--- config.mk ---
export PLATFORM = ihp-sg13g2
export DESIGN_NAME = mem_responder
export DESIGN_NICKNAME = d
export VERILOG_FILES = /design/src/rtl/mem_responder.sv
export SDC_FILE = /design/constraint.sdc
export NUM_CORES = 2
export LEC_CHECK = 0
export BUFFER_PORTS_ARGS = -buffer_cell sg13g2_buf_1
export CAP_MARGIN = 20
export CORE_ASPECT_RATIO = 0.9
export CORE_MARGIN = 20
export CORE_UTILIZATION = 62
export CTS_CLUSTER_SIZE = 6
export DETAILED_ROUTE_END_ITERATION = 7
export PLACE_DENSITY = 0.82
export SLEW_MARGIN = 20
export SYNTH_ARGS = -nofsm -noshare
export SYNTH_HDL_FRONTEND = slang
export SYNTH_SLANG_ARGS = --single-unit
--- constraint.sdc ---
create_clock -name clk -period 3.5 [get_ports clk]
set_input_delay 1.05 -clock clk [delete_from_list [all_inputs] [get_ports clk]]
set_output_delay 1.05 -clock clk [all_outputs]
set_load 0.01 [all_outputs]
--- src/rtl/mem_responder.sv ---
// Byte-wide memory responder with programmable wait states, one-cycle ready pulse
// and a side preload port. RAM is 2^AW bytes and is never cleared by reset.
module mem_responder #(
  parameter int AW          = 8,
  parameter int WAIT_STATES = 2
) (
  input  logic          clk,
  input  logic          rst,
  input  logic          memread,
  input  logic          memwrite,
  input  logic [AW-1:0] adr,
  input  logic [7:0]    writedata,
  input  logic          ld_en,
  input  logic [AW-1:0] ld_adr,
  input  logic [7:0]    ld_data,
  output logic [7:0]    memdata,
  output logic          ready,
  output logic          busy,
  output logic          err
);

  // state  | meaning
  // IDLE   | accepts preloads and new requests
  // WAIT   | counting down wait states on the latched request
  // DONE   | ready pulse (err too if the request was illegal)
  localparam logic [1:0] S_IDLE = 2'd0;
  localparam logic [1:0] S_WAIT = 2'd1;
  localparam logic [1:0] S_DONE = 2'd2;

  localparam logic [3:0] WS = 4'(WAIT_STATES);

  logic [1:0]    state_q, state_d;
  logic [3:0]    cnt_q, cnt_d;
  logic [AW-1:0] adr_q, adr_d;
  logic [7:0]    wdata_q, wdata_d;
  logic          is_wr_q, is_wr_d;
  logic          illegal_q, illegal_d;
  logic [7:0]    memdata_q, memdata_d;
  logic [7:0]    mem_q [0:(1<<AW)-1];

  logic          done_entry;
  logic [AW-1:0] acc_adr;
  logic [7:0]    acc_wdata;
  logic          acc_wr;
  logic          load_now;

  assign load_now = (state_q == S_IDLE) && ld_en;

  always_comb begin
    state_d    = state_q;
    cnt_d      = cnt_q;
    adr_d      = adr_q;
    wdata_d    = wdata_q;
    is_wr_d    = is_wr_q;
    illegal_d  = illegal_q;
    done_entry = 1'b0;
    acc_adr    = adr_q;
    acc_wdata  = wdata_q;
    acc_wr     = is_wr_q;
    case (state_q)
      S_IDLE: begin
        if (!ld_en) begin
          if (memread && memwrite) begin
            state_d   = S_DONE;
            illegal_d = 1'b1;
          end else if (memread || memwrite) begin
            adr_d     = adr;
            wdata_d   = writedata;
            is_wr_d   = memwrite;
            illegal_d = 1'b0;
            cnt_d     = WS;
            // Zero wait states: complete on the acceptance edge using the live inputs.
            if (WS == 4'd0) begin
              state_d    = S_DONE;
              done_entry = 1'b1;
              acc_adr    = adr;
              acc_wdata  = writedata;
              acc_wr     = memwrite;
            end else begin
              state_d = S_WAIT;
            end
          end
        end
      end
      S_WAIT: begin
        cnt_d = cnt_q - 4'd1;
        if (cnt_q == 4'd1) begin
          state_d    = S_DONE;
          done_entry = 1'b1;
        end
      end
      S_DONE:  state_d = S_IDLE;
      default: state_d = S_IDLE;
    endcase
  end

  always_comb begin
    memdata_d = memdata_q;
    if (done_entry && !acc_wr) memdata_d = mem_q[acc_adr];
  end

  always_ff @(posedge clk or posedge rst) begin
    if (rst) begin
      state_q   <= S_IDLE;
      cnt_q     <= 4'd0;
      adr_q     <= '0;
      wdata_q   <= 8'h00;
      is_wr_q   <= 1'b0;
      illegal_q <= 1'b0;
      memdata_q <= 8'h00;
    end else begin
      state_q   <= state_d;
      cnt_q     <= cnt_d;
      adr_q     <= adr_d;
      wdata_q   <= wdata_d;
      is_wr_q   <= is_wr_d;
      illegal_q <= illegal_d;
      memdata_q <= memdata_d;
    end
  end

  // RAM has no reset; writes are blocked while rst is held so an aborted access never lands.
  always_ff @(posedge clk) begin
    if (!rst) begin
      if (load_now)
        mem_q[ld_adr] <= ld_data;
      else if (done_entry && acc_wr)
        mem_q[acc_adr] <= acc_wdata;
    end
  end

  assign memdata = memdata_q;
  assign ready   = (state_q == S_DONE);
  assign err     = (state_q == S_DONE) && illegal_q;
  assign busy    = (state_q != S_IDLE);

endmodule

-- After elaboration in Yosys (flattened, before gate mapping)
Memory sizes are Yosys's and may differ from the RTL's. A register that Yosys moved wholly into a read port is not among the register bits.
Index checks and enable logic that the tools add are counted.
- flip-flop bits (word level): 24
- RAM bits: 2048
- input bits: 37
- output and inout bits: 11
- memories: 1
- memories (name ; words ; bits a word ; rd ports ; clocked after Yosys merged registers in ; write ports ; RTL line ; text):
    mem_q ; 256 ; 8 ; 1 ; 1 ; 1 ; 39 ; logic [7:0] mem_q [0:(1<<AW)-1];
- add/sub/neg operators: 1
- equality and inequality tests: 8
- mux-type cells: 23
- bitwise operators: 2
- reductions and logical operators: 16
- operators with widths (operator ; count):
    $mux W8 ; 2
    $mux W1 ; 12
    $mux W4 ; 3
    $mux W2 ; 4
    $pmux W4 S2 ; 1
    $reduce_and A4 Y1 ; 2
    $reduce_or A8 Y1 ; 1
    $ne A2 B2 Y1 const B ; 3
    $reduce_and A3 Y1 ; 2
    $reduce_bool A2 Y1 ; 3
    $logic_and A1 B1 Y1 ; 5
    $eq A4 B1 Y1 const B ; 1
    $pmux W2 S2 ; 1
    $sub A4 B1 Y4 const B ; 1
    $ne A3 B1 Y1 const B ; 1
    $eq A2 B1 Y1 const B ; 1
    $eq A2 B2 Y1 const B ; 1
    $logic_not A2 Y1 ; 1
    $ne A2 B1 Y1 const B ; 1
    $not A1 Y1 ; 2
    $logic_not A1 Y1 ; 1
    $logic_or A1 B1 Y1 ; 1

-- Longest topological paths before layout
- word-level depth: 10
- mapped depth: 15
- gate-level depth less buffers: 8

-- Worst setup path before layout
Ideal clock, no wire load.
- kind: input-to-reg
- start point: input port rst
- end point: memory mem_q[156][7]
- library setup time: 122 ps
- arrival: 2632 ps
- slack: 746 ps
- cell stages on the path: 12
- path buffers: 5
- cell sequence: inv_1 nand3b_1 buf_1 nor2_2 a22oi_1 buf_2 nand2b_1 buf_8 buf_8 nor2_2 buf_4 mux2_1
- longest elaborated chain between the ends: 4
- elaborated cells on any way between the ends: 8
- classes of those cells: mux (7); reduce/logical (1)
- ends and longest elaborated chain (what ; RTL line ; text):
    from (decl) ; 8 ; input logic rst,
    $mux W1 ; 124 ; if (!rst) begin
    $mux W1 (not written as such) ; 128 ; mem_q[acc_adr] <= acc_wdata;
    $reduce_or A8 Y1 (no source line) ; - ;
    $mux W8 (no source line) or $mux W1 (tied branches) ; - ;
    to (decl) ; 39 ;
Several ways; a longest one is shown, not always the timed one.

-- Worst setup path in the final report
- start point: input port rst
- end point: memory mem_q[86][2]
The elaborated chain is that of the path after synthesis.

==> results.md <==
- Status: finished with violations
- Failing checks: max-fanout violations
- Worst reg2reg path depth: 8
- Hold Path Class: register to register
- Worst Setup Start Kind: primary input
- Unrepaired setup endpoints after global routing: no
- Final worst-path cycle share: between 90% and 100%
- Worst setup EP type: register
- Most frequent cells in the layout: mux2_1 (2159), dfrbpq_1 (2080), tiehi (2048), buf_1 (691), mux4_1 (466)
- Final hold viol count: 0
- TNS Setup: 0 ns
- Synth Instances: just under 7000
- CTS Buffer Depth: 4
- Sequential area share after synthesis: 55.38%
- Worst-skew pair later-pin latency: 0.47 ns
- FMAX: about 300 MHz
- Cts hold-fix bufs: 0
- Internal: ~0.060 W
- DRC viols: 0
- Reg-to-reg endpoint: mem_q[101][7]
- R2r startpoint: acc_adr[0]
- Hold Path Depth: 2
- Tmin final: approximately 3.3 ns
- VDD IR max: about 16000 uV
- Avg Vias per Cell: 6.692
- Grt ovf: 0
- Core Rows: roughly 140
- Top Usage Layer GRT: Metal2
- Final wirelength: between 400 and 500 mm
- Required @ worst endpoint: around 3.8 ns
- H-tree levels: 6
- Share of cells above drive strength 1: 9.796%
- Largest net degree at the start of global routing: 17
- Max-slew violations: 0
- Min Hold Slack: 0.2842 ns
- Sw Pwr: 0.01659 W
- Leak: around 6800 nW
- Slew headroom: 58.35%
- Max-Cap Viols: 0
- First-pass GRT wire length: 578.5 mm
- Vias in the first global route: about 65000
- Post-CTS Setup Inserts: 0
- Worst-path clk slew: 0.02 ns
- Hold path startpoint: illegal_q
- Total die area: roughly 340000 um2
- Starting density of the core: slightly above 60%
- I/O pin cnt: 48
- Seq pwr share: ~44%
- Routing usage on Metal2: around 34%
- Comb power frac: around a fifth
- Register bit count reported by yosys: between 2000 and 2500
- DR WL/cell: between 40 and 50 um
- HPWL Detailed: between 200 and 300 mm
- Die width: slightly above 600 um
- Pwr Total: between 0.07 and 0.08 W
- 1st-iter DRT viols: 4564
- DP Worst Slack: -0.1506 ns
- Max-fanout violation count: 1
- Clock power frac: 35.8%
- Root buf cell: buf_16
- Setup slack, reg-to-reg: 0.18 ns
- Final Non-Filler Cells: 9372
- Metal3 GRT Util: between 20 and 25%
- Setup crit start: rst
- Synthesized area: between 150000 and 200000 um2
- Ys flop type: dfrbpq_1
- Power Density: approximately 360 nW/um2
- Tap Count: 0
- Crit path kind: primary input to register
- Drt first pass iters: 5
- Sink Count: 2080
- Metal4 Use GR: between 1.5 and 2%
- Area of the core: ~300000 um2
- Cells resized by post-CTS repair: 0
- GRT Overall Usage: approximately 15%
- PnR worst setup slack: approximately 0.16 ns
- Final setup violating endpoints: 0
- Placed instance count: 8905
- CTS tree: done
- Syn-to-layout area delta: 16.50%
- Leading cell type in the layout, fill and taps excluded: mux2_1
- Switching part of the total: 21.54%
- Slew @ Worst Pin: 1.044 ns
- Input/output buffers: 47
- CP Max Fanout: 8
- Vias: 62710
- Yosys warnings: 1
- Gpl congestion: 0.5491
- Hold EP: illegal_q
- Antenna Violating Nets Remaining: 0
- Final #Nets: 9372
- Initial antenna violation count: 3
- Die Ht: approximately 560 um
- Syn_area_per_cell: about 27 um2
- CTS Buf Count: between 400 and 500
- WP data arrival: about 3.7 ns
- Yosys cell types: 37
- Clk_skew: 0.01691 ns
==> power groups by stage <==
stage | Sequential [W] | Combinational (W) | Clock [W]
6_report | 0.0339 | 0.0155 | 0.0276
5_1_grt | 0.0340 | 0.0160 | 0.0284
3_3_place_gp | 0.0341 | 0.0149 | 0
2_1_floorplan | 0.0339 | 0.0112 | 0
3_5_place_dp | 0.0342 | 0.0150 | 0
4_1_cts | 0.0339 | 0.0151 | 0.0275
==> area by class of cell <==
type                            instances  area (um2)
Clock buffer                          465       21090
Fill cell                           10840       80770
Inverter                               22       125.2
Timing Repair Buffer                  868        7096
Sequential cell                      2080      101900
Antenna cell                            1       5.443
Clock inverter                          1       7.258
Tie cell                             2048       14860
Multi-Input combinational cell       3887       69270
==> cells by family after synthesis <==
logic type	count (synthesis)	share of synthesized area, %
xor+xnor	4	0.03156
flops	2080	55.38
buf+inv	853	6.972
mux	2625	30.94
compound gates	427	2.371
simple gates	831	4.303
other cells	1	0.003944
==> worst max-delay path by stage <==
stage | end | slack (ns) | depth (start not counted)
floorplan | mem_q[156][7] | 0.75 | 12
global placement | mem_q[6][5] | -0.14 | 11
detailed placement | mem_q[121][4] | -0.15 | 11
CTS | mem_q[101][0] | 0.32 | 8
global route | memdata[1] | 0.17 | 10
finish | mem_q[86][2] | 0.16 | 12
==> critical path, cell delays in order <==
cell	delay, ns
buf_1	0.07
nor2b_1	0.23
nand2b_2	0.12
buf_1	0.15
buf_1	0.17
buf_1	0.12
nor3_2	0.11
nor2b_2	0.10
nor2_1	0.56
buf_1	0.41
nand2_2	0.36
mux2_1	0.21
==> metrics by stage <==
stage / cell area, um2 / util, %
2_1_floorplan: 198900 / -
3_3_place_gp: 193300 / 65.48
3_5_place_dp: 193300 / 65.48
4_1_cts: 214400 / 72.63
5_1_grt: 214400 / 72.63
6_report: 214400 / 72.63
==> metal layers <==
layer   up-vias  wire [um]
Metal5        -       2952
Metal2    30230     196500
Metal1    29920          -
Metal3     2380     184400
Metal4      192      25640
==> state kept, by name, summed over array words and instances, names as in the netlist <==
register	cells
mem_q	2048
acc_adr	8
acc_wdata	8
memdata	8
cnt_q	4
state_q	2
acc_wr	1
illegal_q	1
==> synthesized netlist by cell type, types with 5 or more instances <==
library cell | instances | area, um2
a21o_1 | 11 | 139.7
a21oi_1 | 65 | 589.7
a221oi_1 | 52 | 754.8
a22oi_1 | 93 | 1009
and2_1 | 41 | 372.0
buf_1 | 119 | 863.7
buf_16 | 9 | 408.2
buf_2 | 228 | 2068
buf_4 | 203 | 2947
buf_8 | 272 | 6416
dfrbpq_1 | 2080 | 101900
inv_1 | 21 | 114.3
mux2_1 | 2159 | 39170
mux4_1 | 466 | 17760
nand2_1 | 109 | 791.1
nand2_2 | 134 | 1459
nand2b_1 | 147 | 1334
nand3_1 | 61 | 553.4
nand3b_1 | 9 | 114.3
nand4_1 | 24 | 261.3
nor2_1 | 78 | 566.1
nor2_2 | 126 | 1372
nor2b_1 | 17 | 154.2
nor2b_2 | 8 | 101.6
nor3_1 | 23 | 208.7
nor4_1 | 14 | 152.4
o21ai_1 | 206 | 1869
or2_1 | 17 | 154.2
or3_1 | 5 | 63.50
or4_1 | 5 | 72.58
Note: power is estimated with default switching activity, not from simulation.
